This design was run with modified .lib files in place of the original ASAP7 PDK's. Gate delays, capacitances and power were changed (see the excerpt below), so these are not the results of the original ASAP7. The PDK's .lef, .gds and wire RC files are unchanged.

[config.mk]
export PLATFORM = asap7
export DESIGN_NAME = multi_mode_ff_reg
export DESIGN_NICKNAME = d
export VERILOG_FILES = /design/src/rtl/multi_mode_ff_reg.sv
export SDC_FILE = /design/constraint.sdc
export NUM_CORES = 1
export LEC_CHECK = 0
export BUFFER_PORTS_ARGS = -buffer_cell BUFx3_ASAP7_75t_R
export CAP_MARGIN = 20
export CORE_MARGIN = 1.2
export CORE_UTILIZATION = 25
export CORNER = TC
export DETAILED_ROUTE_END_ITERATION = 10
export GPL_ROUTABILITY_DRIVEN = 0
export GPL_TIMING_DRIVEN = 0
export PLACE_DENSITY = 0.54
export SYNTH_ARGS = -nofsm -noshare
export SYNTH_HDL_FRONTEND = slang
export SYNTH_SLANG_ARGS = --single-unit
export TC_NLDM_LIB_FILES = /design/modified/asap7sc7p5t_AO_RVT_TT_nldm_211120.lib /design/modified/asap7sc7p5t_INVBUF_RVT_TT_nldm_220122.lib /design/modified/asap7sc7p5t_OA_RVT_TT_nldm_211120.lib /design/modified/asap7sc7p5t_SIMPLE_RVT_TT_nldm_211120.lib /design/modified/asap7sc7p5t_SEQ_RVT_TT_nldm_220123.lib
[constraint.sdc]
# times in ps, capacitances in fF
create_clock -name clk -period 600 [get_ports clk]
set_input_delay 60 -clock clk [delete_from_list [all_inputs] [get_ports clk]]
set_output_delay 60 -clock clk [all_outputs]
set_load 1 [all_outputs]
[src/rtl/multi_mode_ff_reg.sv]
// Bank of WIDTH independent flip-flops selectable as SR, JK, D or T per cycle,
// with illegal SR-event detection (pulse, sticky flag, saturating counter).
module multi_mode_ff_reg #(
    parameter int               WIDTH     = 4,
    parameter logic [WIDTH-1:0] RESET_VAL = {WIDTH{1'b0}},
    parameter int               SR_BOTH   = 0,
    parameter int               CNT_W     = 8
) (
    input  logic             clk,
    input  logic             rst,
    input  logic             en,
    input  logic [1:0]       mode,
    input  logic [WIDTH-1:0] a,
    input  logic [WIDTH-1:0] b,
    input  logic             clr_err,
    output logic [WIDTH-1:0] q,
    output logic [WIDTH-1:0] qb,
    output logic             err_pulse,
    output logic             err,
    output logic [CNT_W-1:0] err_cnt
);

    localparam logic [1:0] MODE_SR = 2'b00;
    localparam logic [1:0] MODE_JK = 2'b01;
    localparam logic [1:0] MODE_D  = 2'b10;
    localparam logic [1:0] MODE_T  = 2'b11;

    localparam logic [1:0] SRB_HOLD = 2'd0;
    localparam logic [1:0] SRB_SET  = 2'd1;
    localparam logic [1:0] SRB_CLR  = 2'd2;

    // Out-of-range SR_BOTH values collapse to hold.
    localparam logic [1:0] SR_BOTH_EFF = (SR_BOTH == 1) ? SRB_SET :
                                         (SR_BOTH == 2) ? SRB_CLR : SRB_HOLD;

    localparam logic [CNT_W-1:0] CNT_MAX  = {CNT_W{1'b1}};
    localparam logic [CNT_W-1:0] CNT_ZERO = {CNT_W{1'b0}};
    localparam logic [CNT_W-1:0] CNT_ONE  = CNT_W'(1'b1);

    function automatic logic next_bit(
        input logic [1:0] m,
        input logic       cur,
        input logic       ai,
        input logic       bi
    );
        logic nxt;
        nxt = cur;
        case (m)
            MODE_SR: begin
                case ({ai, bi})
                    2'b10:   nxt = 1'b1;
                    2'b01:   nxt = 1'b0;
                    2'b11: begin
                        case (SR_BOTH_EFF)
                            SRB_SET: nxt = 1'b1;
                            SRB_CLR: nxt = 1'b0;
                            default: nxt = cur;
                        endcase
                    end
                    default: nxt = cur;
                endcase
            end
            MODE_JK: begin
                case ({ai, bi})
                    2'b10:   nxt = 1'b1;
                    2'b01:   nxt = 1'b0;
                    2'b11:   nxt = ~cur;
                    default: nxt = cur;
                endcase
            end
            MODE_D:  nxt = ai;
            MODE_T:  nxt = ai ? ~cur : cur;
            default: nxt = cur;
        endcase
        return nxt;
    endfunction

    logic [WIDTH-1:0] q_r;
    logic [WIDTH-1:0] qb_r;
    logic             err_pulse_r;
    logic             err_r;
    logic [CNT_W-1:0] err_cnt_r;

    logic [WIDTH-1:0] q_mode_s;
    logic [WIDTH-1:0] q_next_s;
    logic             illegal_s;
    logic [CNT_W-1:0] cnt_base_s;
    logic [CNT_W-1:0] cnt_next_s;
    logic             err_next_s;

    // Per-bit next state for the mode presented on this edge.
    always_comb begin
        q_mode_s = q_r;
        for (int i = 0; i < WIDTH; i++) begin
            q_mode_s[i] = next_bit(mode, q_r[i], a[i], b[i]);
        end
        if (en) begin
            q_next_s = q_mode_s;
        end else begin
            q_next_s = q_r;
        end
    end

    // Illegal-event detection and error bookkeeping: clear is applied before counting.
    always_comb begin
        illegal_s = en & (mode == MODE_SR) & (|(a & b));
        if (clr_err) begin
            cnt_base_s = CNT_ZERO;
        end else begin
            cnt_base_s = err_cnt_r;
        end
        if (illegal_s) begin
            err_next_s = 1'b1;
            if (cnt_base_s == CNT_MAX) begin
                cnt_next_s = cnt_base_s;
            end else begin
                cnt_next_s = cnt_base_s + CNT_ONE;
            end
        end else begin
            err_next_s = clr_err ? 1'b0 : err_r;
            cnt_next_s = cnt_base_s;
        end
    end

    // State registers; qb is registered alongside q so it is never a cycle behind.
    always_ff @(posedge clk) begin
        if (rst) begin
            q_r         <= RESET_VAL;
            qb_r        <= ~RESET_VAL;
            err_pulse_r <= 1'b0;
            err_r       <= 1'b0;
            err_cnt_r   <= CNT_ZERO;
        end else begin
            q_r         <= q_next_s;
            qb_r        <= ~q_next_s;
            err_pulse_r <= illegal_s;
            err_r       <= err_next_s;
            err_cnt_r   <= cnt_next_s;
        end
    end

    assign q         = q_r;
    assign qb        = qb_r;
    assign err_pulse = err_pulse_r;
    assign err       = err_r;
    assign err_cnt   = err_cnt_r;

endmodule

[asap7_excerpts/config.mk]
# From asap7/config.mk (excerpt)
# The design's config.mk overrides what is set with ?=.
export DONT_USE_CELLS          = *x1p*_ASAP7* *xp*_ASAP7*
export DONT_USE_CELLS          += SDF* ICG*
export IO_PLACER_H             ?= M4
export IO_PLACER_V             ?= M5
export PLACE_DENSITY ?= 0.60
export MIN_ROUTING_LAYER       ?= M2
export MIN_CLK_ROUTING_LAYER   ?= M4
export MAX_ROUTING_LAYER       ?= M7
[asap7_excerpts/tech.lef]
# From asap7/lef/asap7_tech_1x_201209.lef (excerpt)
LAYER M2
  TYPE ROUTING ;
  DIRECTION HORIZONTAL ;
  WIDTH 0.018 ;
  PITCH 0.045 0.036 ;
END M2
LAYER M3
  TYPE ROUTING ;
  DIRECTION VERTICAL ;
  PITCH 0.036 ;
  WIDTH 0.018 ;
END M3
LAYER M4
  TYPE ROUTING ;
  DIRECTION HORIZONTAL ;
  PITCH 0.048 ;
  WIDTH 0.024 ;
END M4
LAYER M5
  TYPE ROUTING ;
  DIRECTION VERTICAL ;
  PITCH 0.048 ;
  WIDTH 0.024 ;
END M5
LAYER M6
  TYPE ROUTING ;
  DIRECTION HORIZONTAL ;
  PITCH 0.064 ;
  WIDTH 0.032 ;
END M6
LAYER M7
  TYPE ROUTING ;
  DIRECTION VERTICAL ;
  PITCH 0.064 ;
  WIDTH 0.032 ;
  TYPE ROUTING ;
  DIRECTION VERTICAL ;
END M7
# From asap7/lef/asap7sc7p5t_28_R_1x_220121a.lef (excerpt)
SITE asap7sc7p5t
  CLASS CORE ;
  SIZE 0.054 BY 0.270 ;
END asap7sc7p5t
[asap7_excerpts/setRC.tcl]
# From asap7/setRC.tcl (excerpt)
# Resistance in kohm and capacitance in fF, per um of wire. Final timing uses extracted values instead.
set_layer_rc -layer M2 -resistance 4.62311E-02 -capacitance 1.84542E-01
set_layer_rc -layer M3 -resistance 3.63251E-02 -capacitance 1.53955E-01
set_layer_rc -layer M4 -resistance 2.03083E-02 -capacitance 1.89434E-01
set_layer_rc -layer M5 -resistance 1.93005E-02 -capacitance 1.71593E-01
set_layer_rc -layer M6 -resistance 1.18619E-02 -capacitance 1.76146E-01
set_layer_rc -layer M7 -resistance 1.25311E-02 -capacitance 1.47030E-01
set_wire_rc -signal -resistance 3.23151E-02 -capacitance 1.73323E-01
set_wire_rc -clock -resistance 5.13971E-02 -capacitance 1.44549E-01
[asap7_excerpts/modified/cells.lib]
/* modified .lib: these are not the original PDK's values */
/* An excerpt, not the whole library; the values are the modified ones that the flow read. Cells:
   for some kinds of gate, the type with the most total area after synthesis (run 1). Some cells of
   the worst setup path after synthesis (run 1) are included. Some of that path's arcs have their
   delay table, with only the index points near the path's slews and loads. The other tables are
   samples, cut to their first index points. All files have the units and conditions of the first.
   Everything else is left out. */
/* /design/modified/asap7sc7p5t_AO_RVT_TT_nldm_211120.lib (modified) */
library (asap7sc7p5t_AO_RVT_TT_nldm_211120) {
  delay_model : table_lookup;
  capacitive_load_unit (1,ff);
  leakage_power_unit : "1pW";
  time_unit : "1ps";
  voltage_unit : "1V";
  input_threshold_pct_fall : 50;
  input_threshold_pct_rise : 50;
  nom_voltage : 0.7;
  output_threshold_pct_fall : 50;
  output_threshold_pct_rise : 50;
  slew_lower_threshold_pct_fall : 10;
  slew_lower_threshold_pct_rise : 10;
  slew_upper_threshold_pct_fall : 90;
  slew_upper_threshold_pct_rise : 90;
  lu_table_template (delay_template_7x7_x1) {
    variable_1 : input_net_transition;
    variable_2 : total_output_net_capacitance;
  }
  cell (AO21x1_ASAP7_75t_R) {
    area : 0.08748;
    leakage_power () {
      value : 137.106;
    }
    pin (Y) {
      direction : output;
      function : "(A1 * A2) + (B)";
      timing () {
        related_pin : "A1";
        timing_sense : positive_unate;
        timing_type : combinational;
        cell_rise (delay_template_7x7_x1) {
          index_1 ("5, 10, 20");
          index_2 ("0.72, 1.44");
          values ( \
            "11.9482, 14.2934", \
            "12.7422, 15.0862", \
            "14.2005, 16.547" \
          );
        }
      }
    }
    pin (A1) {
      direction : input;
      capacitance : 0.428139;
    }
    pin (A2) {
      direction : input;
      capacitance : 0.438915;
    }
    pin (B) {
      direction : input;
      capacitance : 0.439467;
    }
  }
}
/* /design/modified/asap7sc7p5t_INVBUF_RVT_TT_nldm_220122.lib (modified) */
library (asap7sc7p5t_INVBUF_RVT_TT_nldm_211120) {
  lu_table_template (delay_template_7x7_x1) {
    variable_1 : input_net_transition;
    variable_2 : total_output_net_capacitance;
  }
  power_lut_template (power_template_7x7_x1) {
    variable_1 : input_transition_time;
    variable_2 : total_output_net_capacitance;
  }
  cell (BUFx2_ASAP7_75t_R) {
    area : 0.0729;
    leakage_power () {
      value : 188.268;
    }
    pin (Y) {
      direction : output;
      function : "A";
      timing () {
        related_pin : "A";
        timing_sense : positive_unate;
        timing_type : combinational;
        cell_rise (delay_template_7x7_x1) {
          index_1 ("5, 10");
          index_2 ("1.44, 2.88");
          values ( \
            "13.8827, 16.6007", \
            "15.3399, 18.0009" \
          );
        }
      }
    }
    pin (A) {
      direction : input;
      capacitance : 0.406052;
    }
  }
  cell (INVx1_ASAP7_75t_R) {
    area : 0.04374;
    leakage_power () {
      value : 40.927;
    }
    pin (Y) {
      direction : output;
      function : "!A";
      timing () {
        related_pin : "A";
        timing_sense : negative_unate;
        timing_type : combinational;
        cell_rise (delay_template_7x7_x1) {
          index_1 ("5, 10, 20");
          index_2 ("0.72, 1.44");
          values ( \
            "6.35458, 9.05395", \
            "8.00341, 10.6866", \
            "10.6657, 14.0471" \
          );
        }
      }
      internal_power () {
        related_pin : "A";
        rise_power (power_template_7x7_x1) {
          index_1 ("5, 10, 20");
          index_2 ("0.72, 1.44");
          values ( \
            "0.0996923, 0.102301", \
            "0.0953143, 0.0977752", \
            "0.0937793, 0.0953348" \
          );
        }
      }
    }
    pin (A) {
      direction : input;
      capacitance : 0.681921;
    }
  }
}
/* /design/modified/asap7sc7p5t_OA_RVT_TT_nldm_211120.lib (modified) */
library (asap7sc7p5t_OA_RVT_TT_nldm_211120) {
  lu_table_template (delay_template_7x7_x1) {
    variable_1 : input_net_transition;
    variable_2 : total_output_net_capacitance;
  }
  power_lut_template (power_template_7x7_x1) {
    variable_1 : input_transition_time;
    variable_2 : total_output_net_capacitance;
  }
  cell (OAI21x1_ASAP7_75t_R) {
    area : 0.11664;
    leakage_power () {
      value : 103.663;
    }
    pin (Y) {
      direction : output;
      function : "(!A1 * !A2) + (!B)";
      timing () {
        related_pin : "A1";
        timing_sense : negative_unate;
        timing_type : combinational;
        cell_rise (delay_template_7x7_x1) {
          index_1 ("5, 10");
          index_2 ("0.72, 1.44, 2.88");
          values ( \
            "7.33544, 9.35879, 13.3744", \
            "8.41251, 10.4562, 14.4971" \
          );
        }
      }
      internal_power () {
        related_pin : "B";
        when : "(!A1 * A2)";
        rise_power (power_template_7x7_x1) {
          index_1 ("5, 10, 20");
          index_2 ("0.72, 1.44, 2.88");
          values ( \
            "0.295814, 0.298991, 0.304096", \
            "0.287197, 0.292952, 0.295043", \
            "0.283453, 0.285135, 0.291768" \
          );
        }
      }
    }
    pin (A1) {
      direction : input;
      capacitance : 1.19027;
    }
    pin (A2) {
      direction : input;
      capacitance : 1.01917;
    }
    pin (B) {
      direction : input;
      capacitance : 1.33824;
    }
  }
}
/* /design/modified/asap7sc7p5t_SIMPLE_RVT_TT_nldm_211120.lib (modified) */
library (asap7sc7p5t_SIMPLE_RVT_TT_nldm_211120) {
  lu_table_template (delay_template_7x7_x1) {
    variable_1 : input_net_transition;
    variable_2 : total_output_net_capacitance;
  }
  cell (AND3x1_ASAP7_75t_R) {
    area : 0.08748;
    leakage_power () {
      value : 90.684;
    }
    pin (Y) {
      direction : output;
      function : "(A * B * C)";
    }
    pin (A) {
      direction : input;
      capacitance : 0.654628;
    }
    pin (B) {
      direction : input;
      capacitance : 0.613847;
    }
    pin (C) {
      direction : input;
      capacitance : 0.613042;
    }
  }
  cell (AND3x2_ASAP7_75t_R) {
    area : 0.10206;
    pin (Y) {
      direction : output;
      function : "(A * B * C)";
      timing () {
        related_pin : "B";
        timing_sense : positive_unate;
        timing_type : combinational;
        cell_rise (delay_template_7x7_x1) {
          index_1 ("10, 20");
          index_2 ("1.44, 2.88, 5.76");
          values ( \
            "26.4441, 30.2944, 36.684", \
            "28.5564, 32.3903, 38.7743" \
          );
        }
      }
    }
    pin (A) {
      direction : input;
      capacitance : 0.655408;
    }
    pin (B) {
      direction : input;
      capacitance : 0.611394;
    }
    pin (C) {
      direction : input;
      capacitance : 0.648367;
    }
  }
  cell (NAND2x1_ASAP7_75t_R) {
    area : 0.08748;
    leakage_power () {
      value : 104.921;
    }
    pin (Y) {
      direction : output;
      function : "(!A) + (!B)";
      timing () {
        related_pin : "A";
        timing_sense : negative_unate;
        timing_type : combinational;
        cell_rise (delay_template_7x7_x1) {
          index_1 ("5, 10, 20");
          index_2 ("0.72, 1.44");
          values ( \
            "10.3771, 13.3413", \
            "12.0925, 15.154", \
            "15.7507, 18.7545" \
          );
        }
      }
    }
    pin (A) {
      direction : input;
      capacitance : 1.04959;
    }
    pin (B) {
      direction : input;
      capacitance : 1.04975;
    }
  }
  cell (NOR2x1_ASAP7_75t_R) {
    area : 0.08748;
    leakage_power () {
      value : 104.22;
    }
    pin (Y) {
      direction : output;
      function : "(!A * !B)";
    }
    pin (A) {
      direction : input;
      capacitance : 0.831129;
    }
    pin (B) {
      direction : input;
      capacitance : 0.844259;
    }
  }
  cell (NOR3x1_ASAP7_75t_R) {
    area : 0.16038;
    pin (Y) {
      direction : output;
      function : "(!A * !B * !C)";
      timing () {
        related_pin : "A";
        timing_sense : negative_unate;
        timing_type : combinational;
        cell_rise (delay_template_7x7_x1) {
          index_1 ("10, 20, 40");
          index_2 ("1.44, 2.88");
          values ( \
            "9.50649, 13.5388", \
            "11.5067, 15.5562", \
            "14.3599, 19.5246" \
          );
        }
      }
    }
    pin (A) {
      direction : input;
      capacitance : 1.09215;
    }
    pin (B) {
      direction : input;
      capacitance : 1.06091;
    }
    pin (C) {
      direction : input;
      capacitance : 1.02522;
    }
  }
  cell (OR2x2_ASAP7_75t_R) {
    area : 0.08748;
    leakage_power () {
      value : 112.639;
    }
    pin (Y) {
      direction : output;
      function : "(A) + (B)";
    }
    pin (A) {
      direction : input;
      capacitance : 0.425642;
    }
    pin (B) {
      direction : input;
      capacitance : 0.437442;
    }
  }
  cell (OR4x1_ASAP7_75t_R) {
    area : 0.10206;
    pin (Y) {
      direction : output;
      function : "(A) + (B) + (C) + (D)";
      timing () {
        related_pin : "D";
        timing_sense : positive_unate;
        timing_type : combinational;
        cell_rise (delay_template_7x7_x1) {
          index_1 ("5, 10, 20");
          index_2 ("0.72, 1.44");
          values ( \
            "16.5931, 20.1386", \
            "18.5554, 22.0923", \
            "22.1881, 25.7021" \
          );
        }
      }
    }
    pin (A) {
      direction : input;
      capacitance : 0.500787;
    }
    pin (B) {
      direction : input;
      capacitance : 0.463558;
    }
    pin (C) {
      direction : input;
      capacitance : 0.460133;
    }
    pin (D) {
      direction : input;
      capacitance : 0.476475;
    }
  }
  cell (OR4x2_ASAP7_75t_R) {
    area : 0.11664;
    pin (Y) {
      direction : output;
      function : "(A) + (B) + (C) + (D)";
      timing () {
        related_pin : "D";
        timing_sense : positive_unate;
        timing_type : combinational;
        cell_fall (delay_template_7x7_x1) {
          index_1 ("10, 20, 40");
          index_2 ("2.88, 5.76, 11.52");
          values ( \
            "57.3457, 65.6445, 79.0672", \
            "59.4141, 67.7288, 81.1525", \
            "63.1938, 71.4808, 84.9446" \
          );
        }
      }
    }
    pin (A) {
      direction : input;
      capacitance : 0.499172;
    }
    pin (B) {
      direction : input;
      capacitance : 0.463325;
    }
    pin (C) {
      direction : input;
      capacitance : 0.460592;
    }
    pin (D) {
      direction : input;
      capacitance : 0.47522;
    }
  }
}
/* /design/modified/asap7sc7p5t_SEQ_RVT_TT_nldm_220123.lib (modified) */
library (asap7sc7p5t_SEQ_RVT_TT_nldm_220123) {
  lu_table_template (delay_template_7x7) {
    variable_1 : input_net_transition;
    variable_2 : total_output_net_capacitance;
  }
  power_lut_template (passive_power_template_7x1) {
    variable_1 : input_transition_time;
  }
  cell (DFFHQNx1_ASAP7_75t_R) {
    area : 0.2916;
    leakage_power () {
      value : 174.6;
    }
    pin (QN) {
      direction : output;
      function : "IQN";
      timing () {
        related_pin : "CLK";
        timing_sense : non_unate;
        timing_type : rising_edge;
        cell_fall (delay_template_7x7) {
          index_1 ("5, 10, 20");
          index_2 ("2.88, 5.76");
          values ( \
            "64.2499, 77.7946", \
            "66.1446, 79.6897", \
            "69.7102, 83.2587" \
          );
        }
      }
    }
    pin (CLK) {
      direction : input;
      capacitance : 0.337063;
      internal_power () {
        when : "(!D * !QN)";
        fall_power (passive_power_template_7x1) {
          index_1 ("5, 10");
          values ( \
            "0.499238, 0.496252" \
          );
        }
      }
    }
    pin (D) {
      direction : input;
      capacitance : 0.396764;
    }
    ff (IQN,IQNN) {
      clocked_on : "CLK";
      next_state : "!D";
    }
  }
}
The following results are with the modified .lib, not the original.
==> The excerpt's cells in the synthesized netlist (run 1) <==
{ "synth_cell_usage": {"columns": ["cell", "count", "area_um2"], "rows": [
  ["DFFHQNx1", 18, 5.249],
  ["INVx1", 29, 1.268],
  ["OAI21x1", 9, 1.050],
  ["NOR2x1", 11, 0.962],
  ["AO21x1", 7, 0.612],
  ["OR2x2", 6, 0.525],
  ["AND3x1", 5, 0.437],
  ["OR4x1", 4, 0.408],
  ["BUFx2", 5, 0.364],
  ["AND3x2", 3, 0.306],
  ["NAND2x1", 2, 0.175],
  ["NOR3x1", 1, 0.160],
  ["OR4x2", 1, 0.117],
  ["types not in the excerpt (17)", 39, 4.636],
  ["total", 140, 16.271]
]} }

==> Worst setup path after synthesis (run 1), arc by arc <==
OpenSTA, ideal clock, no wires.
{ "synth_launch": {"kind": "register to register", "launch_clock_arrival_ps": 0.0} }
{ "synth_path_arcs": {"columns": ["cell", "arc", "edges", "in_slew_ps", "fanout", "load_cap_fF", "cell_delay_ps"], "rows": [
  ["DFFHQNx1", "CLK->QN", "rise->fall", 0.0, 4, 2.99, 62.9],
  ["OR4x2", "D->Y", "fall->fall", 38.9, 5, 3.83, 65.7],
  ["NOR3x1", "A->Y", "fall->rise", 29.0, 3, 1.52, 13.0],
  ["OR4x1", "D->Y", "rise->rise", 17.7, 1, 0.61, 20.8],
  ["AND3x2", "B->Y", "rise->rise", 10.6, 1, 0.40, 23.8]
]} }
{ "synth_capture": {"t_arrival_ps": 186.2, "t_required_ps": 579.6, "path_slack_ps": 393.4} }

The following results are with the modified .lib, not the original.
==> results of run 1 <==
metal layers:
| layer | wire length [um] | share of wire (%) | up-vias |
|---|---|---|---|
| M6 | 0 | 0 | 0 |
| M4 | 34 | 11 | 10 |
| M7 | 0 | 0 | - |
| M2 | 139 | 43 | 643 |
| M3 | 143 | 45 | 54 |
| M5 | 3 | 0.94 | 0 |
| M1 | - | - | 538 |
path summary, 6_finish.rpt:
path	startpoint	endpoint	slack [ps]
worst max-delay path	err_cnt[1]	err_cnt[0]	386
worst min-delay path	a[0]	qb[0]	40
worst max register to register	err_cnt[1]	err_cnt[0]	386
worst min register to register	err	err	64
tightest hold or removal path, stage by stage:
cell and delay, ps:
BUFx3 12, OA21x2 14, OAI21x1 5
logic make-up after synthesis:
group / after synthesis / share of synthesized area (%)
AOI/OAI and AO/OA: 43 / 31.18
buffers and inverters: 37 / 12.37
DFF: 18 / 32.26
and+or+nand+nor: 42 / 24.19
layout make-up:
cell class              instances  area [um^2]  area share (%)
clock inverters                 1      0.04374          0.2107
repair buffers                 29        2.537           12.22
clock buffers                   3       0.2187           1.053
flip-flops and latches         18        5.249           25.28
well taps                      58        1.691           8.146
plain buffers                   8       0.7436           3.581
inverters                      29        1.268           6.110
multi-input cells              85        9.010           43.40
power breakdown:
part           switching [W]  leakage, nW  internal, W  total (W)
clock             0.00000934        0.303   0.00000839  0.0000177
sequential        0.00000131         3.03    0.0000327  0.0000341
combinational     0.00000766         15.3    0.0000123  0.0000200
total              0.0000183         18.6    0.0000534  0.0000718
state kept, by name, summed over array words and instances (netlist names):
register / flops
err_cnt: 8
q: 4
qb: 4
err: 1
err_pulse: 1
Yosys cell counts:
cell type,n
NOR3x1,1
NAND2x1,2
BUFx2,5
OR4x2,1
OAI21x1,9
OA31x2,1
AO211x2,1
AOI21x1,1
DFFHQNx1,18
OR2x2,6
AND5x1,1
AOI211x1,1
OA21x2,10
AND3x2,3
NOR2x1,11
OR4x1,4
AO221x1,1
AO32x1,2
AND2x2,3
AO22x1,3
OR3x2,1
AO21x1,7
AND4x1,1
OR3x1,3
OA211x2,5
BUFx3,1
BUFx6f,2
AND3x1,5
INVx1,29
AOI22x1,2
metrics by stage:
stage,total power (W),instance area [um^2]
final,0.00007176,20.76
after global routing,0.00007488,20.76
after CTS,0.00007278,20.76
after detailed placement,0.00005547,20.50
after global placement,0.00005551,20.50
after floorplan,0.00004743,16.27
==> results.sh, run 1 <==
export IMPL_status="complete, no violations"
export IMPL_fin_ws_ps=385.9
export IMPL_syn_mean_instance_area_um2=0.1162
export IMPL_rows=29
export IMPL_floorplan_die_height_um=10.47
export IMPL_grt_pass1_vias=1243
export IMPL_drcViolationCount=0
export IMPL_grt_busiest_layer="M2"
export IMPL_dieArea_um2=109.6
export IMPL_cp_required_ps=623
export IMPL_synth_warnings=1
export IMPL_worst_pin_slew_ps=51.49
export IMPL_drt_total_wl_um=320
export IMPL_vias_per_cell=5.390
export IMPL_fin_cells=231
export IMPL_dp_cells=227
export IMPL_min_path_cells=3
export IMPL_fin_tns_setup_ps=0
export IMPL_synth_cell_type_count=30
export IMPL_cp_max_fo=5
export IMPL_worst_r2r_path_depth=4
export IMPL_core_um2=62.58
export IMPL_critical_path_top_delay_family="simple AND/OR/NAND/NOR gates"
export IMPL_grt_pass1_wl_um=536
export IMPL_cts_resized=0
export IMPL_m4_usage_pct=2.558
export IMPL_worstPathCellList="OR4x2, NOR3x1, OR4x1, AND3x2"
export IMPL_hold_path_class="in -> reg"
export IMPL_avgRoutedWirePerCell_um=1.385
export IMPL_area_growth_syn_to_layout_pct=27.60
export IMPL_max_freq_mhz=4671
export IMPL_worstPathBufferInverterCount=0
export IMPL_yosysSeqAreaShare_pct=32.26
export IMPL_clock_path_buffers=2
export IMPL_setup_viol=0
export IMPL_path_depth=4
export IMPL_globalRoutem2Util_pct=8.115
export IMPL_mappedNetlistArea_um2=16.27
export IMPL_vdd_drop_max_mv=0.5980
export IMPL_worstPathArrival_ps=237
export IMPL_cts_hold_buf=0
export IMPL_numPortBuffers=29
export IMPL_hold_viol=0
export IMPL_fin_skew_ps=2.094
export IMPL_cts_tree="done"
export IMPL_cp_start_kind="flip-flop"
export IMPL_start_util_pct=26.00
export IMPL_clk_pin_slew_worst_paths_ps=22
export IMPL_grtUsagem3_pct=7.113
export IMPL_power_leakage_nw=18.59
export IMPL_vias=1245
export IMPL_fill_cells=345
export IMPL_grt_max_degree=11
export IMPL_die_w_um=10.47
export IMPL_cts_inserted_buffers=3
export IMPL_ys_seq_elements=18
export IMPL_fin_nets=188
export IMPL_dp_slack_ps=385.0
export IMPL_synth_top_area_cell="DFFHQNx1"
export IMPL_layout_drive_gt1_share_pct=41.04
export IMPL_yosysTopAreaCellShare_pct=32.26
export IMPL_drt_iter0_drc=25
export IMPL_synthCells=140
export IMPL_final_core_util_pct=33.18
export IMPL_synthTopCellsByArea="DFFHQNx1 32%, INVx1 7.8%, OAI21x1 6.5%, OA21x2 6.3%, NOR2x1 5.9%"
export IMPL_post_cts_setup_buffers=0
export IMPL_layout_common_cells="30 x INVx1, 30 x BUFx3, 18 x DFFHQNx1"
export IMPL_h_tree_depth=1
export IMPL_dp_hpwl_um=258.1
export IMPL_synth_fp_nets=154
export IMPL_slew_violations=0
export IMPL_clock_sinks=18
export IMPL_drv_cap=0
export IMPL_slew_headroom_pct=83.91
export IMPL_rsz0062_at_grt="no"
export IMPL_io_pins=32
export IMPL_fin_crit_sh_pct=35.68
export IMPL_cts_root_buffer="BUFx2"
export IMPL_whs_ps=40.15
export IMPL_gr_usage_all_layers_pct=3.713
export IMPL_power_density_nw_per_um2=3456
export IMPL_grt_ovfl_total=0
export IMPL_ant_nets=0
export IMPL_dr_pass1_iters=2
export IMPL_cpPeakStageDelay_ps=73
export IMPL_diodes=0
export IMPL_clk_latency_ps=34
export IMPL_crit_path_end_kind="flip-flop"
export IMPL_path_class="reg -> reg"
export IMPL_critical_path_slowest_cell="DFFHQNx1"
export IMPL_min_period_ps=214.1
(Power assumes the default switching activity.)
==> run 2, diff against run 1 <==
Settings changed: PLACE_DENSITY 0.54 to 0.56.
Clock period 600 ps to 190 ps, I/O delays scaled along.
The following results are with the modified .lib, not the original.
==> run 2 against run 1 <==
  * The flow now finishes with violations (setup timing)
  * Clock power grew to 3.2 times the previous value
  * Critical path depth is the same
  * Non-clock buffer count grew 17
  * Hold slack lost 37 ps
  * Final area grew 7.1%
  * Final cell count grew 7.4%
  * Largest cell class unchanged
  * Highest routed layer unchanged
==> results.sh, run 2 (synthesis results as in run 1) <==
export IMPL_max_freq_mhz=5148
export IMPL_die_w_um=10.47
export IMPL_internal_power_w=0.0001722
export IMPL_p_comb_share_pct=29.1
export IMPL_gr_usage_all_layers_pct=3.929
export IMPL_fin_skew_ps=2.505
export IMPL_clkPwrFrac_pct=24.5
export IMPL_fin_nets=205
export IMPL_cp_max_fo=5
export IMPL_numPortBuffers=29
export IMPL_slew_headroom_pct=83.92
export IMPL_crit_path_start="err_cnt[3]"
export IMPL_area_growth_syn_to_layout_pct=36.65
export IMPL_cp_required_ps=213
export IMPL_dp_hpwl_um=256.8
export IMPL_fin_crit_sh_pct=102.2
export IMPL_diodes=0
export IMPL_rsz0062_at_grt="yes"
export IMPL_min_period_ps=194.2
export IMPL_clock_path_buffers=2
export IMPL_ant_nets=0
export IMPL_wl_m2_um=139
export IMPL_grt_pass1_wl_um=564
export IMPL_whs_ps=3.629
export IMPL_cts_tree="done"
export IMPL_fill_cells=327
export IMPL_violations="setup timing"
export IMPL_hp_start="mode[0]"
export IMPL_critical_path_slowest_cell="OR4x2"
export IMPL_grt_max_degree=11
export IMPL_layout_drive_gt1_share_pct=46.32
export IMPL_cp_start_kind="flip-flop"
export IMPL_path_class="reg -> reg"
export IMPL_worst_pin_slew_ps=51.46
export IMPL_clk_latency_ps=34
export IMPL_vias=1342
export IMPL_dieArea_um2=109.6
export IMPL_drt_iter0_drc=27
export IMPL_slew_violations=0
export IMPL_status="finished, violations left"
export IMPL_clk_pin_slew_worst_paths_ps=23
export IMPL_worstPathCellList="OR4x2, NOR3x1, OR4x1, AND3x2"
export IMPL_grt_ovfl_total=0
export IMPL_core_um2=62.58
export IMPL_rows=29
export IMPL_dp_slack_ps=-24.07
export IMPL_power_density_nw_per_um2=10410
export IMPL_p_switching_w=0.00005930
export IMPL_hold_viol=0
export IMPL_avgRoutedWirePerCell_um=1.355
export IMPL_start_util_pct=26.00
export IMPL_io_pins=32
export IMPL_floorplan_die_height_um=10.47
export IMPL_cts_root_buffer="BUFx2"
export IMPL_clock_sinks=18
export IMPL_post_route_cell_area_um2=22.23
export IMPL_setup_viol=2
export IMPL_dr_wl_m4_um=35
export IMPL_crit_path_end_kind="flip-flop"
export IMPL_dpl_cell_area_um2=20.50
export IMPL_final_common_cell="BUFx3"
export IMPL_h_tree_depth=1
export IMPL_cpPeakStageDelay_ps=62
export IMPL_grt_pass1_vias=1315
export IMPL_reg2reg_from="err_cnt[3]"
export IMPL_drcViolationCount=0
export IMPL_dr_pass1_iters=3
export IMPL_p_sw_share_pct=25.62
export IMPL_hold_path_class="in -> reg"
export IMPL_fin_ws_ps=-4.245
export IMPL_layout_common_cells="41 x BUFx3, 30 x INVx1, 18 x DFFHQNx1"
export IMPL_vias_per_cell=5.411
export IMPL_drt_total_wl_um=336
export IMPL_largest_register_ffs=8
export IMPL_power_leakage_nw=22.68
export IMPL_vdd_drop_max_mv=1.987
export IMPL_seq_power_share_pct=46.4
export IMPL_worstPathArrival_ps=217
export IMPL_dr_wl_m3_um=155
export IMPL_cts_inserted_buffers=3
export IMPL_drv_cap=0
[run 2: critical path, delay by kind of cell, from the launching register on]
family           cells  cell delay (ps)
AND/OR/NAND/NOR      4              122
flip-flops           1               60
[run 2: power groups by stage]
| stage | combinational (W) | clock (W) | sequential [W] |
|---|---|---|---|
| after floorplan | 0.0000387 | 0 | 0.000111 |
| after global placement | 0.0000636 | 0 | 0.000112 |
| after detailed placement | 0.0000635 | 0 | 0.000112 |
| after CTS | 0.0000666 | 0.0000581 | 0.000107 |
| after global routing | 0.0000708 | 0.0000622 | 0.000108 |
| final | 0.0000674 | 0.0000568 | 0.000107 |
[run 2: layout make-up]
type,count,area [um^2],share of cell area [%]
Clock buffer,3,0.2187,0.9836
Multi-Input combinational cell,85,9.010,40.52
Inverter,29,1.268,5.705
Clock inverter,1,0.04374,0.1967
Sequential cell,18,5.249,23.61
Tap cell,58,1.691,7.607
Timing Repair Buffer,46,4.010,18.03
Buffer,8,0.7436,3.344
[run 2: routing by layer]
metal	share of wire (%)	vias up	track usage (%)
M7	0	-	0
M6	0	0	0
M5	1.5	0	0.7579
M4	10	13	2.704
M3	46	66	7.450
M2	41	691	8.298
M1	-	572	-
[run 2: through the flow]
step / std cells / power (W) / utilization, % / TNS [ps]
2_1_floorplan: 140 / 0.0001497 / - / -40.21
3_3_place_gp: 227 / 0.0001752 / 32.76 / -119.5
3_5_place_dp: 227 / 0.0001750 / 32.76 / -116.6
4_1_cts: 243 / 0.0002321 / 34.76 / -5.564
5_1_grt: 248 / 0.0002406 / 35.53 / -23.99
6_report: 248 / 0.0002315 / 35.53 / -5.415
[run 2: repair_timing]
item	4_1_cts	5_1_grt
gates resized for setup	0	1
endpoints found under the setup margin	8	8
cloned	0	0
hold buffers	4	1
pin swaps	2	6
endpoints found under the hold margin	4	1
setup buffers	8	4
[run 2: worst paths after layout]
path	end	slack [ps]	cells past startpoint
hold reg to reg	err	64	2
hold / removal	qb[1]	4	3
setup / recovery	err_cnt[0]	-4	4
setup reg to reg	err_cnt[0]	-4	4
==> run 3, diff against run 2 <==
Settings changed: CORE_MARGIN 1.2 to default.
The following results are with the modified .lib, not the original.
==> run 3 against run 2 <==
  * The run still ends with setup timing unresolved
  * First-iteration DRC count decreased by 59%
  * Critical path depth unchanged
  * Critical path type unchanged
  * Final area decreased by 1.7%
  * Largest cell class unchanged
  * Largest power group unchanged
==> results.sh, run 3 (synthesis results as in run 1) <==
export IMPL_dieArea_um2=101.3
export IMPL_cts_root_buffer="BUFx2"
export IMPL_rsz0062_at_grt="yes"
export IMPL_floorplan_die_height_um=10.07
export IMPL_hp_start="clr_err"
export IMPL_fin_crit_sh_pct=103.2
export IMPL_avgRoutedWirePerCell_um=1.320
export IMPL_grt_max_degree=11
export IMPL_numPortBuffers=29
export IMPL_reg2reg_from="err_cnt[2]"
export IMPL_ant_nets=0
export IMPL_dpl_cell_area_um2=20.50
export IMPL_power_density_nw_per_um2=10410
export IMPL_vdd_drop_max_mv=2.970
export IMPL_h_tree_depth=1
export IMPL_slew_violations=0
export IMPL_core_um2=62.58
export IMPL_fin_ws_ps=-6.009
export IMPL_clk_latency_ps=33
export IMPL_gr_usage_all_layers_pct=4.123
export IMPL_dp_slack_ps=-24.22
export IMPL_cts_resized=0
export IMPL_rows=29
export IMPL_setup_viol=3
export IMPL_drv_cap=0
export IMPL_path_class="reg -> reg"
export IMPL_dr_pass1_iters=2
export IMPL_hold_viol=0
export IMPL_dp_hpwl_um=251.7
export IMPL_slew_headroom_pct=84.00
export IMPL_cp_max_fo=5
export IMPL_final_common_cell="BUFx3"
export IMPL_vias=1338
export IMPL_cp_start_kind="flip-flop"
export IMPL_ff2ff_setup_slack_ps=-6
export IMPL_hold_path_class="in -> reg"
export IMPL_fin_skew_ps=1.970
export IMPL_worst_r2r_path_depth=4
export IMPL_drt_iter0_drc=11
export IMPL_clock_sinks=18
export IMPL_multi_input_area_um2=9.010
export IMPL_grt_pass1_wl_um=547
export IMPL_fin_tns_setup_ps=-7.061
export IMPL_grt_ovfl_total=0
export IMPL_crit_path_end_kind="flip-flop"
export IMPL_worstReg2RegEnd="err_cnt[0]"
export IMPL_diodes=0
export IMPL_cts_inserted_buffers=3
export IMPL_layout_drive_gt1_share_pct=45.16
export IMPL_cpPeakStageDelay_ps=63
export IMPL_worstPathArrival_ps=218
export IMPL_largest_register_ffs=8
export IMPL_io_pins=32
export IMPL_hold_end="err"
export IMPL_max_freq_mhz=5102
export IMPL_critical_path_slowest_cell="OR4x2"
export IMPL_worstPathCellList="OR4x2, NOR3x1, OR4x1, AND3x2"
export IMPL_power_w=0.0002275
export IMPL_worst_pin_slew_ps=51.20
export IMPL_status="finished, violations left"
export IMPL_violations="setup timing"
export IMPL_drcViolationCount=0
export IMPL_clock_path_buffers=2
export IMPL_cts_tree="done"
export IMPL_seqCellArea_um2=5.249
export IMPL_min_period_ps=196.0
export IMPL_layout_common_cells="40 x BUFx3, 30 x INVx1, 18 x DFFHQNx1"
export IMPL_clk_pin_slew_worst_paths_ps=21
export IMPL_post_route_cell_area_um2=21.86
export IMPL_fin_nets=201
export IMPL_grt_pass1_vias=1253
export IMPL_die_w_um=10.07
export IMPL_vias_per_cell=5.484
export IMPL_min_path_cells=3
export IMPL_drt_total_wl_um=322
export IMPL_cp_required_ps=212
export IMPL_area_growth_syn_to_layout_pct=34.32
export IMPL_final_core_util_pct=34.93
export IMPL_power_leakage_nw=21.67
export IMPL_fill_cells=319
export IMPL_start_util_pct=26.00
run 3: metal layers:
layer / GRT usage, % / vias up / routed length, um
M5: 0.6340 / 0 / 7
M6: 0 / 0 / 0
M1: - / 564 / -
M3: 7.786 / 64 / 145
M4: 2.595 / 11 / 35
M2: 9.088 / 699 / 134
M7: 0 / - / 0
run 3: how the worst max path moves through the flow:
stage | from | slack [ps] | end | depth (start not counted)
6_report | err_cnt[2] | -6 | err_cnt[0] | 4
3_5_place_dp | err_cnt[1] | -24 | err_cnt[0] | 4
5_1_grt | err_cnt[2] | -9 | err_cnt[0] | 4
2_1_floorplan | err_cnt[3] | -13 | err_cnt[0] | 4
3_3_place_gp | err_cnt[1] | -24 | err_cnt[0] | 4
4_1_cts | err_cnt[3] | -5 | err_cnt[0] | 4
run 3: what timing repair did:
action,CTS,global route
hold endpoints to repair,3,0
pin swaps,7,9
hold buffers,3,0
setup endpoints to repair,8,8
setup buffers,8,2
run 3: layout make-up:
cell class | count | area share, %
inverter | 29 | 5.804
sequential | 18 | 24.02
tap | 58 | 7.738
timing repair buffer | 42 | 16.61
multi-input combinational | 85 | 41.23
clock buffer | 3 | 1.001
buffer | 8 | 3.402
clock inverter | 1 | 0.2001
run 3: stage by stage:
stage | hold WS [ps] | std cells
after global routing | 1.259 | 244
after detailed placement | 40.41 | 227
after global placement | 40.53 | 227
final | 1.950 | 244
after floorplan | 25.36 | 140
after CTS | 1.080 | 242
run 3: where the power goes:
part           switching, W  internal [W]
Sequential       0.00000404      0.000104
Combinational     0.0000246     0.0000407
Clock             0.0000281     0.0000265
run 3: worst max-delay path: cells and delay by family (launching register included):
| family | cells | cell delay, ps |
|---|---|---|
| DFF | 1 | 61 |
| and+or+nand+nor | 4 | 123 |
